File: config.mk
export PLATFORM = asap7
export DESIGN_NAME = sram_controller
export DESIGN_NICKNAME = d
export VERILOG_FILES = /design/src/rtl/sram_controller.sv
export SDC_FILE = /design/constraint.sdc
export NUM_CORES = 1
export LEC_CHECK = 0
export BUFFER_PORTS_ARGS = -buffer_cell BUFx2_ASAP7_75t_R
export CORE_UTILIZATION = 46
export CORNER = BC
export CTS_BUF_LIST = BUFx2_ASAP7_75t_R
export DETAILED_ROUTE_END_ITERATION = 16
export PLACE_DENSITY = 0.83
export SLEW_MARGIN = 10
export SYNTH_ARGS = -nofsm -noshare
export SYNTH_HDL_FRONTEND = slang
export SYNTH_SLANG_ARGS = --single-unit
export TNS_END_PERCENT = 5
File: constraint.sdc
# times in ps, capacitances in fF
create_clock -name clk -period 175 [get_ports clk]
set_input_delay 26.25 -clock clk [delete_from_list [all_inputs] [get_ports clk]]
set_output_delay 26.25 -clock clk [all_outputs]
set_load 2 [all_outputs]
File: src/rtl/sram_controller.sv
// 32-bit CPU data port onto a 16-bit asynchronous SRAM.
// Each word access is split into a low and a high halfword phase.
module sram_controller #(
   parameter int unsigned BASE_ADDR   = 1024,
   parameter int unsigned WAIT_CYCLES = 2
) (
   input  logic        clk,
   input  logic        rst,
   input  logic        wr_en,
   input  logic        rd_en,
   input  logic [31:0] address,
   input  logic [31:0] write_data,
   output logic [31:0] read_data,
   output logic        ready,
   output logic [17:0] sram_addr,
   output logic [15:0] sram_dq_o,
   input  logic [15:0] sram_dq_i,
   output logic        sram_dq_oe,
   output logic        sram_we_n
);

   typedef enum logic [1:0] {IDLE, LOW, HIGH, DONE} state_t;

   localparam logic [3:0] LAST = 4'(WAIT_CYCLES - 1);

   state_t      state, state_nxt;
   logic [3:0]  cnt, cnt_nxt;
   logic        op_wr, op_wr_nxt;
   logic [31:0] offset;
   logic [16:0] idx;
   logic        last;

   // Addresses below BASE_ADDR wrap silently into the top of the SRAM.
   assign offset = address - 32'(BASE_ADDR);
   assign idx    = offset[18:2];
   assign last   = (cnt == LAST);

   always_ff @(posedge clk) begin
      if (rst) begin
         state     <= IDLE;
         cnt       <= '0;
         op_wr     <= 1'b0;
         read_data <= '0;
      end else begin
         state <= state_nxt;
         cnt   <= cnt_nxt;
         op_wr <= op_wr_nxt;
         if (state == LOW && !op_wr && last)
            read_data[15:0] <= sram_dq_i;
         if (state == HIGH && !op_wr && last)
            read_data[31:16] <= sram_dq_i;
      end
   end

   always_comb begin
      state_nxt  = state;
      cnt_nxt    = cnt;
      op_wr_nxt  = op_wr;
      ready      = 1'b0;
      sram_addr  = '0;
      sram_dq_o  = '0;
      sram_dq_oe = 1'b0;
      sram_we_n  = 1'b1;
      unique case (state)
         IDLE: begin
            ready = !(rd_en || wr_en);
            if (rd_en || wr_en) begin
               op_wr_nxt = wr_en;
               cnt_nxt   = '0;
               state_nxt = LOW;
            end
         end
         LOW: begin
            sram_addr = {idx, 1'b0};
            if (op_wr) begin
               sram_dq_o  = write_data[15:0];
               sram_dq_oe = 1'b1;
               sram_we_n  = 1'b0;
            end
            if (last) begin
               cnt_nxt   = '0;
               state_nxt = HIGH;
            end else begin
               cnt_nxt = cnt + 4'd1;
            end
         end
         HIGH: begin
            sram_addr = {idx, 1'b1};
            if (op_wr) begin
               sram_dq_o  = write_data[31:16];
               sram_dq_oe = 1'b1;
               sram_we_n  = 1'b0;
            end
            if (last) begin
               cnt_nxt   = '0;
               state_nxt = DONE;
            end else begin
               cnt_nxt = cnt + 4'd1;
            end
         end
         DONE: begin
            ready     = 1'b1;
            cnt_nxt   = '0;
            state_nxt = IDLE;
         end
         default: state_nxt = IDLE;
      endcase
   end

endmodule

[Word level (Yosys, flattened, before mapping)]
Index checks and enable logic that the tools add are counted.
Cells by class
  add/subtract/negate cells: 2
  $mul: 0
  divide/modulo/power cells: 0
  magnitude comparators: 0
  equal/unequal tests: 7
  shift-type cells: 0
  mux-type cells: 16
  bitwise logic cells: 0
  reductions and logical operators: 11
Operators with widths (number)
  one-hot mux 18 bit (2 select lines): 1
  2-to-1 mux 16 bit: 2
  one-hot mux 16 bit (2 select lines): 1
  subtractor 19 x 11 -> 19 bit, second input constant: 1
  one-hot mux 4 bit (3 select lines): 1
  2-to-1 mux 4 bit: 2
  one-hot mux 2 bit (4 select lines): 1
  2-to-1 mux 2 bit: 3
  != test 2 bit, second input constant: 3
  adder 4 x 1 -> 4 bit, second input constant: 1
  == test 2 bit, second input constant: 2
  == test 4 x 1 -> 1 bit, second input constant: 1
  logical AND 1 bit: 4
  2-to-1 mux 1 bit: 4
  AND reduction 3 bit: 1
  == test 2 x 1 -> 1 bit, second input constant: 1
  logical NOT 1 bit: 2
  logical NOT 2 bit: 1
  one-hot mux 1 bit (2 select lines): 1
  AND reduction 2 bit: 1
  OR reduction 2 bit: 1
  logical OR 1 bit: 1
Storage, ports and cells
  register bits after elaboration: 39
  bits in latches: 0
  memory bits (writable): 0
  ROM bits: 0
  input bits: 84
  output and inout bits: 69
  logic and storage cells: 41
  memories: 0

[Longest topological paths before layout]
Gate-level depths: netlist of run 1.
  word-level depth: 3
  depth in mapped cells: 6
  depth with buffers taken out: 4

[Worst setup path before layout of run 1]
Ideal clock, no wire load.
  path kind: register to register
  start: register cnt[0]
  end: register read_data[1]
  library setup time: 15.2 ps
  arrival time: 151.5 ps
  data required time: 159.8 ps
  setup slack: 8.3 ps
  stages on the path, launching flop included: 6
  buffers on the path: 1
  clock period less this slack: 166.7 ps
  cell sequence: DFFHQNx1 -> INVx1 -> AND5x2 -> BUFx6f -> AO21x1 -> OA211x2
Between the ends
  cells in the longest elaborated chain, start to end: 2
RTL lines
  from (decl): line 27  | logic [3:0] cnt, cnt_nxt;
  from (signal assigned): line 46  | cnt <= cnt_nxt;
  == test 4 x 1 -> 1 bit: line 36  | assign last = (cnt == LAST);
  logical AND 1 bit: line 48  | if (state == LOW && !op_wr && last)
  to (signal assigned): line 49  | read_data[15:0] <= sram_dq_i;
  to (decl): line 13  | output logic [31:0] read_data,
Every way passes these cells.
A chain may end at the register's enable or synchronous reset.

[Worst setup path in the final report of run 1]
  start: register state[0]
  end: output port sram_dq_o[14]
Between the ends
  cells in the longest elaborated chain, start to end: 2
  elaborated cells on any way between the ends: 3
  those cells by class: eq/ne (2); mux (1)
RTL lines
  from (decl): line 26  | state_t state, state_nxt;
  from (signal assigned): line 45  | state <= state_nxt;
  == test 2 bit or == test 2 x 1 -> 1 bit (tied branches): line 64  | unique case (state)
  one-hot mux 16 bit (2 select lines) (*): line 64
  to (decl): line 16  | output logic [15:0] sram_dq_o,
Every way passes the cells marked *; elsewhere a longest branch is shown, timed or not.

==> results of run 1 <==
-- Yosys cell counts --
| cell type | instances | share of area, % |
|---|---|---|
| AND2x2 | 14 | 3.8 |
| AND2x4 | 1 | 0.45 |
| AND3x1 | 1 | 0.27 |
| AND4x1 | 1 | 0.31 |
| AND5x2 | 1 | 0.90 |
| AO21x1 | 37 | 10 |
| AOI21x1 | 6 | 2.2 |
| AOI22x1 | 16 | 7.2 |
| BUFx2 | 8 | 1.8 |
| BUFx3 | 5 | 1.3 |
| BUFx4f | 1 | 0.36 |
| BUFx6f | 6 | 2.7 |
| DFFHQNx1 | 39 | 35 |
| INVx1 | 39 | 5.2 |
| NAND2x1 | 6 | 1.6 |
| NAND2x2 | 2 | 0.90 |
| NOR2x1 | 20 | 5.4 |
| NOR2x2 | 1 | 0.45 |
| NOR3x1 | 1 | 0.49 |
| OA211x2 | 34 | 12 |
| OA21x2 | 4 | 1.3 |
| OAI21x1 | 3 | 1.1 |
| OR2x2 | 2 | 0.54 |
| OR3x1 | 4 | 1.1 |
| OR4x1 | 2 | 0.63 |
| XNOR2x1 | 1 | 0.54 |
| XNOR2x2 | 3 | 1.5 |
| XOR2x2 | 2 | 0.99 |
-- final cells by class --
class | instances | share of cell area [%]
clock inverter | 2 | 0.308
timing repair buffer | 168 | 29.6
clock buffer | 6 | 0.924
inverter | 39 | 3.64
tap | 60 | 3.70
sequential | 39 | 24.0
multi-input combinational | 164 | 37.8
-- per-stage QoR --
stage / cells / setup slack (ps)
after floorplan: 260 / 8.26
after global placement: 457 / -2.69
after detailed placement: 457 / -3.39
after CTS: 478 / -32.5
after global routing: 478 / -42.9
final: 478 / -35.2
-- worst max-delay path: cells and delay by family (launching register included) --
kind	cells	cell delay, ps
AND/OR/NAND/NOR	2	21
buffers and inverters	4	65
AO/OA/AOI/OAI	1	12
flip-flops	1	43
-- where the power goes --
part	leakage (nW)	switching [mW]	total (mW)	internal, mW
registers	6.41	0.00548	0.363	0.358
logic	26.6	0.163	0.347	0.183
clock network	0.359	0.117	0.169	0.0524
-- flip-flops by register name, summed over array words and instances (netlist names) --
| name | count |
|---|---|
| state | 2 |
| cnt | 4 |
| read_data | 32 |
| op_wr | 1 |
-- worst paths after layout --
| path | start | to | cells after the start | slack, ps |
|---|---|---|---|---|
| worst min register to register | cnt[3] | cnt[3] | 1 | 46 |
| worst max register to register | state[0] | read_data[1] | 7 | -6 |
| worst min-delay path | wr_en | op_wr | 3 | 2 |
| worst max-delay path | state[0] | sram_dq_o[14] | 7 | -35 |
-- metal layers --
metal / GRT usage, % / vias to the layer above / wire (um)
M7: 0 / - / 0
M6: 0 / 0 / 0
M5: 4.77 / 0 / 70
M4: 3.51 / 94 / 76
M3: 19.1 / 214 / 414
M2: 19.9 / 1492 / 302
M1: - / 1200 / -
-- cells in the final DEF (no fill, tap or decap), types with 2 or more instances in the layout --
master / n
AND2x2: 13
AND2x4: 2
AND2x6: 2
AO21x1: 37
AOI21x1: 6
AOI22x1: 16
BUFx2: 109
BUFx3: 53
BUFx6f: 11
DFFHQNx1: 39
INVx1: 38
INVx3: 2
NAND2x1: 5
NAND2x2: 3
NOR2x1: 20
OA211x2: 34
OA21x2: 4
OAI21x1: 3
OR2x2: 2
OR3x1: 4
OR4x1: 2
XNOR2x2: 3
XOR2x2: 2
-- timing repair --
item / in CTS / in global routing
resized for setup: 47 / 8
setup endpoints to repair: 37 / 53
endpoints found under the hold margin: 3 / 0
setup buffers: 9 / 0
pin swaps: 13 / 12
cloned: 3 / 0
hold buffers: 1 / 0
-- cell families after synthesis --
logic type | after synthesis | synth area share (%)
buffers and inverters | 59 | 11.4
and+or+nand+nor | 56 | 16.8
DFF | 39 | 35.0
AOI/OAI and AO/OA | 100 | 33.8
xor gates and xnor gates | 6 | 3.00
==> reports/metrics.cfg, run 1 <==
[job]
timing.max_cap.violations=0

[placement]
port_buffers=137
hpwl_um=639
dpl_cell_area_sq_um=44.2
place.gp.congestion=0.534

[pwr]
finalPower_mw=0.879
cellPowerDensity_mw_per_mm2=18600
vdd_drop_max_v=0.00557
power_leakage_nw=33.4

[global_routing]
grt_start_max_net_pins=36
track_usage_pct=9.66
grt_pass1_wl_mm=1.37
overflow=0
grt_pass1_vias=3007

[sta]
whs_ps=2.03
clock_skew_ps=3.36
finalSetupViolations=53
tightest_slew_ps=55.5
slew_viol_final=0
max-slew-margin-rel_pct=82.6
rsz0062_at_grt=true
hold_viol=0
fin_crit_ps=210
post-route-period-util_pct=120
fmax_mhz=4760
tns_ps=-1090
setup_slack_ps=-35.2

[cts]
clockBufferDepth=2
cts_tree=done
cts_made_buffers=5
insertion_delay_ps=39
clock_sinks=39
clk_pin_slew_worst_paths_ps=27
htreeDepth=2
root_buffer=BUFx2

[critical_path]
required_ps=149
crit_path_max_fanout=7
cp_data_arrival_time_ps=184
path_class=flop to output pin
end_kind=output pin
cp_slowest_cell=DFFHQNx1
start_kind=flop
crit_path_max_incr_delay_ps=43
crit_chain=BUFx3, BUFx6f, NOR2x2, BUFx6f, AOI22x1, NOR2x1, BUFx3

[outcome]
violations=negative setup slack
status=complete, but fails checks

[floorplanning]
core-area_sq_um=67.8
start_util_pct=48.0
dieWidth_um=10.4
ios=153
num_rows=30
die_area_sq_um=108
die_h_um=10.4

[yosys]
netlist_area_sq_um=32.5
syn_avg_cell_area_sq_um=0.125
synthesis.nets=344
synthesis.yosys.warnings=1
synth.distinct_cells=28
seq_area_frac_synth_pct=35.0
syn_inst=260
synth_seq_cells=39

[layout]
drive_gt1_share_pct=58.4
final_area_sq_um=47.3
finalNetCount=501
diodes=0
final_core_util_pct=69.8
seq_area_sq_um=11.4
multi_input_area_sq_um=17.9
syn_to_final_growth_pct=45.6
fillers=379

[route]
drt-wirelength-per-cell_um=1.81
drc=0
vias=3000
drt.antenna.violating_nets=0
vias_per_cell=6.28
wl_um=863
drt_first_pass_iters=4
drt_iter0_markers=57

[min_path]
hp-class=input pin to flop

(Power assumes the default switching activity.)
==> run 2, diff against run 1 <==
--- a/config.mk
+++ b/config.mk
@@ -11,6 +11,7 @@
 export CTS_BUF_LIST = BUFx2_ASAP7_75t_R
 export DETAILED_ROUTE_END_ITERATION = 16
 export PLACE_DENSITY = 0.83
+export SKIP_LAST_GASP = 1
 export SLEW_MARGIN = 10
 export SYNTH_ARGS = -nofsm -noshare
 export SYNTH_HDL_FRONTEND = slang
==> run 2 against run 1 <==
- the flow still finishes with violations (negative setup slack)
- cell area is 1.9% lower
- flip-flop and latch count stayed put
- utilization is 1.4 points lower
- register-to-register slack worse by 14 ps
- total power is 2.3% lower
- first-iteration DRC count is 19% higher
- hold slack hardly changed
- global-route usage is 0.091 points lower
- die area stayed put
- via count is 0.70% higher
- fmax is 0.48% higher
- sequential power hardly changed
==> reports/metrics.cfg, run 2 (synthesis gave the netlist of run 1 again) <==
[critical_path]
crit_path_max_incr_delay_ps=43  ; about the same
start_kind=flop
cp_data_arrival_time_ps=183  ; about the same
crit_chain=BUFx3, BUFx6f, NOR2x2, BUFx6f, AOI22x1, NOR2x1, BUFx3
path_class=flop to output pin
required_ps=149  ; about the same
crit_path_max_fanout=7  ; unchanged
end_kind=output pin
cp_slowest_cell=DFFHQNx1

[layout]
largest_register_ffs=32  ; unchanged
fillers=392  ; +3.4%
final_cell_mix=BUFx2 (134), DFFHQNx1 (39), INVx1 (38)
syn_to_final_growth_pct=42.7
top_regs=read_data: 32 flops, cnt: 4 flops, state: 2 flops
instances_no_fill=478  ; unchanged
drive_gt1_share_pct=58.1  ; -0.24 points
finalNetCount=501  ; unchanged
diodes=0  ; unchanged
regMostFlops=read_data
layout_commonest_cell=BUFx2
final_core_util_pct=68.5  ; -1.4 points

[min_path]
hp-class=input pin to flop

[route]
vias=3021  ; +0.70%
wirelength_m2_um=293  ; -3.0%
drt-wirelength-per-cell_um=1.78  ; -1.3%
wl_m4_um=83  ; +9.2%
dr_wl_m3_um=401  ; -3.1%
drt_first_pass_iters=2  ; -2
wl_um=852  ; -1.3%
drt.antenna.violating_nets=0  ; unchanged
vias_per_cell=6.32  ; +0.70%
drt_iter0_markers=68  ; +19%
drc=0  ; unchanged

[cts]
cts_tree=done
htreeDepth=2  ; unchanged
insertion_delay_ps=39  ; about the same
clock_sinks=39  ; unchanged
clk_pin_slew_worst_paths_ps=26  ; about the same
root_buffer=BUFx2
cts_made_buffers=5  ; unchanged
clockBufferDepth=2  ; unchanged

[global_routing]
grt_pass1_wl_mm=1.36  ; -0.73%
track_usage_pct=9.57  ; -0.091 points
grt_pass1_vias=3000  ; -0.23%
grt_start_max_net_pins=36  ; unchanged
overflow=0  ; unchanged

[sta]
setup_slack_ps=-34.3  ; +0.995 ps
tns_ps=-1385  ; -295 ps
tightest_slew_ps=56.6  ; +1.12 ps
clock_skew_ps=3.29  ; -0.0720 ps
finalSetupViolations=53  ; unchanged
fin_crit_ps=209  ; -0.995 ps
hold_viol=0  ; unchanged
slew_viol_final=0  ; unchanged
rsz0062_at_grt=true
fmax_mhz=4780  ; +0.48%
max-slew-margin-rel_pct=82.3  ; -0.35 points
post-route-period-util_pct=120  ; -0.57 points

[job]
timing.max_cap.violations=0  ; unchanged

[placement]
dp_slack_ps=-3.39  ; unchanged
port_buffers=137  ; unchanged
dp.cells=457  ; unchanged
hpwl_um=639  ; unchanged
place.gp.congestion=0.534  ; unchanged

[pwr]
power.share.clock_pct=19.7  ; +0.5 points
p_switching_mw=0.281  ; -1.4%
finalPower_mw=0.858  ; -2.3%
switching_share_pct=32.8  ; +0.31 points
cellPowerDensity_mw_per_mm2=18500  ; -0.40%
power_leakage_nw=32.0  ; -4.1%
vdd_drop_max_v=0.00530  ; -4.8%
p_int_mw=0.577  ; -2.8%
p_seq_share_pct=42.3  ; +1.0 points
comb_power_share_pct=38.0  ; -1.5 points

[floorplanning]
start_util_pct=48.0  ; unchanged
ios=153  ; unchanged
core-area_sq_um=67.8  ; unchanged
die_h_um=10.4  ; unchanged
dieWidth_um=10.4  ; unchanged
die_area_sq_um=108  ; unchanged
num_rows=30  ; unchanged

[outcome]
violations=negative setup slack
status=complete, but fails checks

==> run 2: changes by cell type in the layout (fill, tap and decap cells not counted) <==
cell | previous run | this run
AND2x2 | 13 | 14
AND2x6 | 2 | 1
BUFx12f | 1 | 0
BUFx2 | 109 | 134
BUFx3 | 53 | 33
BUFx6f | 11 | 7
NAND2x1 | 5 | 6
NAND2x2 | 3 | 2
==> run 2: power by group through the flow <==
| stage | Clock, mW | Combinational (mW) | Sequential [mW] |
|---|---|---|---|
| finish | 0.169 | 0.326 | 0.363 |
| global route | 0.179 | 0.339 | 0.364 |
| CTS | 0.169 | 0.327 | 0.363 |
| detailed placement | 0 | 0.296 | 0.378 |
| global placement | 0 | 0.294 | 0.377 |
| floorplan | 0 | 0.199 | 0.377 |
==> run 2: repair_timing <==
action                                  in CTS  in global routing
hold buffers                                 1                  0
hold endpoints to repair                     3                  0
pin swaps                                    8                  0
resized for setup                           15                  1
setup buffers                                9                  0
gates cloned                                 3                  0
endpoints found under the setup margin      37                 53
==> run 2: routing by layer <==
metal	GRT usage [%]	vias to the layer above	part of all wire (%)
M1	-	1200	-
M2	20.0	1511	34
M3	18.6	216	47
M4	3.47	94	9.7
M5	4.84	0	8.6
M6	0	0	0
M7	0	-	0
==> run 2: area by class of cell <==
| class | instances | area, sq um | share of cell area (%) |
|---|---|---|---|
| inverters | 39 | 1.72 | 3.71 |
| flip-flops and latches | 39 | 11.4 | 24.5 |
| multi-input cells | 164 | 17.7 | 38.2 |
| well taps | 60 | 1.75 | 3.77 |
| repair buffers | 168 | 13.2 | 28.5 |
| clock buffers | 6 | 0.437 | 0.943 |
| clock inverters | 2 | 0.146 | 0.314 |
==> run 2: path summary, 6_finish.rpt <==
| kind | start | endpoint | slack, ps | cells past startpoint |
|---|---|---|---|---|
| worst min register to register | cnt[3] | cnt[3] | 46 | 1 |
| worst max register to register | state[0] | read_data[1] | -20 | 7 |
| worst min-delay path | wr_en | op_wr | 2 | 3 |
| worst max-delay path | state[0] | sram_dq_o[14] | -34 | 7 |
==> run 2: stage by stage <==
stage	hold slack (ps)	area (sq um)
floorplan	21.0	32.5
global placement	38.5	44.2
detailed placement	38.4	44.2
CTS	1.50	46.4
global route	0.0513	46.4
finish	2.07	46.4
==> run 2: critical path: cells and delay by family (launching register included) <==
kind / cells / cell delay (ps)
AO/OA/AOI/OAI: 1 / 12
buffers and inverters: 4 / 64
flip-flops: 1 / 43
AND/OR/NAND/NOR: 2 / 21
==> run 3, diff against run 2 <==
--- a/config.mk
+++ b/config.mk
@@ -5,13 +5,12 @@
 export SDC_FILE = /design/constraint.sdc
 export NUM_CORES = 1
 export LEC_CHECK = 0
-export BUFFER_PORTS_ARGS = -buffer_cell BUFx2_ASAP7_75t_R
+export BUFFER_PORTS_ARGS = -buffer_cell BUFx4_ASAP7_75t_R
 export CORE_UTILIZATION = 46
 export CORNER = BC
 export CTS_BUF_LIST = BUFx2_ASAP7_75t_R
 export DETAILED_ROUTE_END_ITERATION = 16
-export PLACE_DENSITY = 0.83
-export SKIP_LAST_GASP = 1
+export PLACE_DENSITY = 0.89
 export SLEW_MARGIN = 10
 export SYNTH_ARGS = -nofsm -noshare
 export SYNTH_HDL_FRONTEND = slang
==> run 3 against run 2 <==
- the run still ends with negative setup slack unresolved
- combinational power grew 16%
- routed wire length up 5.0%
- cell count rose by 0.21%
- clock skew is 0.64 ps lower
- count of clock-buffer cells in the layout decreased by 1
- highest routed layer unchanged
==> reports/metrics.cfg, run 3 (synthesis gave the netlist of run 1 again) <==
[outcome]
status=complete, but fails checks
violations=negative setup slack

[sta]
fin_crit_ps=209  ; +0.0302 ps
setup_slack_ps=-34.3  ; -0.0302 ps
clock_skew_ps=2.65  ; -0.636 ps
slew_viol_final=0  ; unchanged
finalSetupViolations=36  ; -32%
hold_viol=0  ; unchanged
max-slew-margin-rel_pct=82.1  ; -0.23 points
post-route-period-util_pct=120  ; about the same
tightest_slew_ps=57.4  ; +0.750 ps
rsz0062_at_grt=true
tns_ps=-973  ; +413 ps
fmax_mhz=4780  ; about the same

[layout]
layout_commonest_cell=BUFx4
drive_gt1_share_pct=58.5  ; +0.34 points
finalNetCount=502  ; +0.20%
diodes=0  ; unchanged
instances_no_fill=479  ; +0.21%
final_cell_mix=BUFx4 (104), DFFHQNx1 (39), INVx1 (37), AO21x1 (37), OA211x2 (34)
final_area_sq_um=51.2  ; +10%
top_regs=read_data: 32 flops, cnt: 4 flops, state: 2 flops
regMostFlops=read_data
largest_register_ffs=32  ; unchanged
syn_to_final_growth_pct=57.5

[critical_path]
crit_path_max_fanout=6  ; -1
r2r-start=state[0]
worstReg2RegEnd=read_data[0]
cp_data_arrival_time_ps=183  ; about the same
r2r_slack_ps=6  ; +25 ps
start_kind=flop
crit_chain=BUFx3, XNOR2x2, OR2x2, INVx2, BUFx6f
crit_path_max_incr_delay_ps=48  ; +5 ps
rr_worst_depth=6  ; -1
path_class=flop to output pin
crit_end=sram_dq_oe
end_kind=output pin
cp_slowest_cell=DFFHQNx1
worst-path-buf-inv=3  ; -1
timing.critical_path.depth=5  ; -2
cpLargestDelayFamily=flip-flops
startpoint=state[0]
required_ps=149  ; about the same

[route]
drt_first_pass_iters=3  ; +1
drt_iter0_markers=126  ; +85%
vias=3117  ; +3.2%
vias_per_cell=6.51  ; +3.0%
wl_um=895  ; +5.0%
drc=0  ; unchanged
drt.antenna.violating_nets=0  ; unchanged
drt-wirelength-per-cell_um=1.87  ; +4.8%

[global_routing]
grt_start_max_net_pins=35  ; -2.8%
overflow=0  ; unchanged
grt_pass1_vias=3094  ; +3.1%
track_usage_pct=9.94  ; +0.37 points
grt_pass1_wl_mm=1.42  ; +4.2%

[floorplanning]
ios=153  ; unchanged
num_rows=30  ; unchanged
start_util_pct=48.0  ; unchanged
die_h_um=10.4  ; unchanged
die_area_sq_um=108  ; unchanged
core-area_sq_um=67.8  ; unchanged
dieWidth_um=10.4  ; unchanged

[cts]
cts_made_buffers=5  ; unchanged
htreeDepth=2  ; unchanged
cts_tree=done
clock_sinks=39  ; unchanged
clk_pin_slew_worst_paths_ps=25  ; about the same
insertion_delay_ps=38  ; about the same
root_buffer=BUFx2
clockBufferDepth=2  ; unchanged

[placement]
place.gp.congestion=0.535  ; about the same
port_buffers=137  ; unchanged
dpl_cell_area_sq_um=48.5  ; +9.6%
hpwl_um=698  ; +9.2%
dp.cells=460  ; +0.66%

[pwr]
power_leakage_nw=37.9  ; +18%
vdd_drop_max_v=0.00473  ; -11%
finalPower_mw=0.903  ; +5.2%
cellPowerDensity_mw_per_mm2=17600  ; -4.6%

[min_path]
hp-class=input pin to flop

[job]
timing.max_cap.violations=0  ; unchanged

-- run 3: changes by cell type in the layout (fill, tap and decap cells not counted), sizes merged --
| cell | delta |
|---|---|
| INV | +1 |
| XOR2 | +1 |
| AND2 | -1 |
-- run 3: worst min-delay path by stage --
| stage | from | to | slack, ps | depth (start not counted) |
|---|---|---|---|---|
| 3_3_place_gp | rst | op_wr | 41 | 2 |
| 2_1_floorplan | rst | cnt[1] | 21 | 1 |
| 3_5_place_dp | rst | op_wr | 41 | 2 |
| 4_1_cts | wr_en | op_wr | 7 | 3 |
| 5_1_grt | wr_en | op_wr | 6 | 3 |
| 6_report | wr_en | op_wr | 7 | 3 |
-- run 3: power by group --
part	switching (mW)	total, mW	leakage, nW	internal, mW
Sequential	0.00610	0.364	6.41	0.357
Clock	0.114	0.160	0.332	0.0458
Combinational	0.164	0.379	31.1	0.215
Total	0.285	0.903	37.9	0.618
-- run 3: repair_timing --
| action | 4_1_cts | 5_1_grt |
|---|---|---|
| hold buffers | 1 | 0 |
| cloned | 4 | 0 |
| hold endpoints to repair | 3 | 0 |
| setup buffers | 6 | 0 |
| gates resized for setup | 49 | 6 |
| pin swaps | 14 | 6 |
| setup endpoints to repair | 37 | 53 |
-- run 3: final cells by class --
type / count / area (sq um)
clock buffer: 5 / 0.365
clock inverter: 3 / 0.190
inverter: 39 / 1.74
tap: 60 / 1.75
sequential: 39 / 11.4
timing repair buffer: 169 / 17.9
multi-input combinational: 164 / 17.9
fill: 342 / 16.6
-- run 3: routing by layer --
metal	track usage (%)	vias up	wire length, um
M1	-	1200	-
M2	18.5	1593	272
M3	20.4	229	448
M4	3.84	95	87
M5	5.92	0	88
M6	0	0	0
M7	0	-	0
-- run 3: through the flow --
stage / util, % / setup WS (ps) / hold WS (ps)
floorplan: - / 8.26 / 21.0
global placement: 71.5 / -13.4 / 40.6
detailed placement: 71.5 / -14.0 / 40.8
CTS: 75.3 / -32.9 / 7.07
global route: 75.5 / -39.9 / 5.75
finish: 75.5 / -34.3 / 7.14
-- run 3: worst reg2reg max path, delay by kind of cell, from the launching register on --
| family | cells | stage delay (ps) |
|---|---|---|
| AO/OA/AOI/OAI | 1 | 29 |
| buffers and inverters | 3 | 49 |
| flip-flops | 1 | 48 |
| AND/OR/NAND/NOR | 2 | 36 |
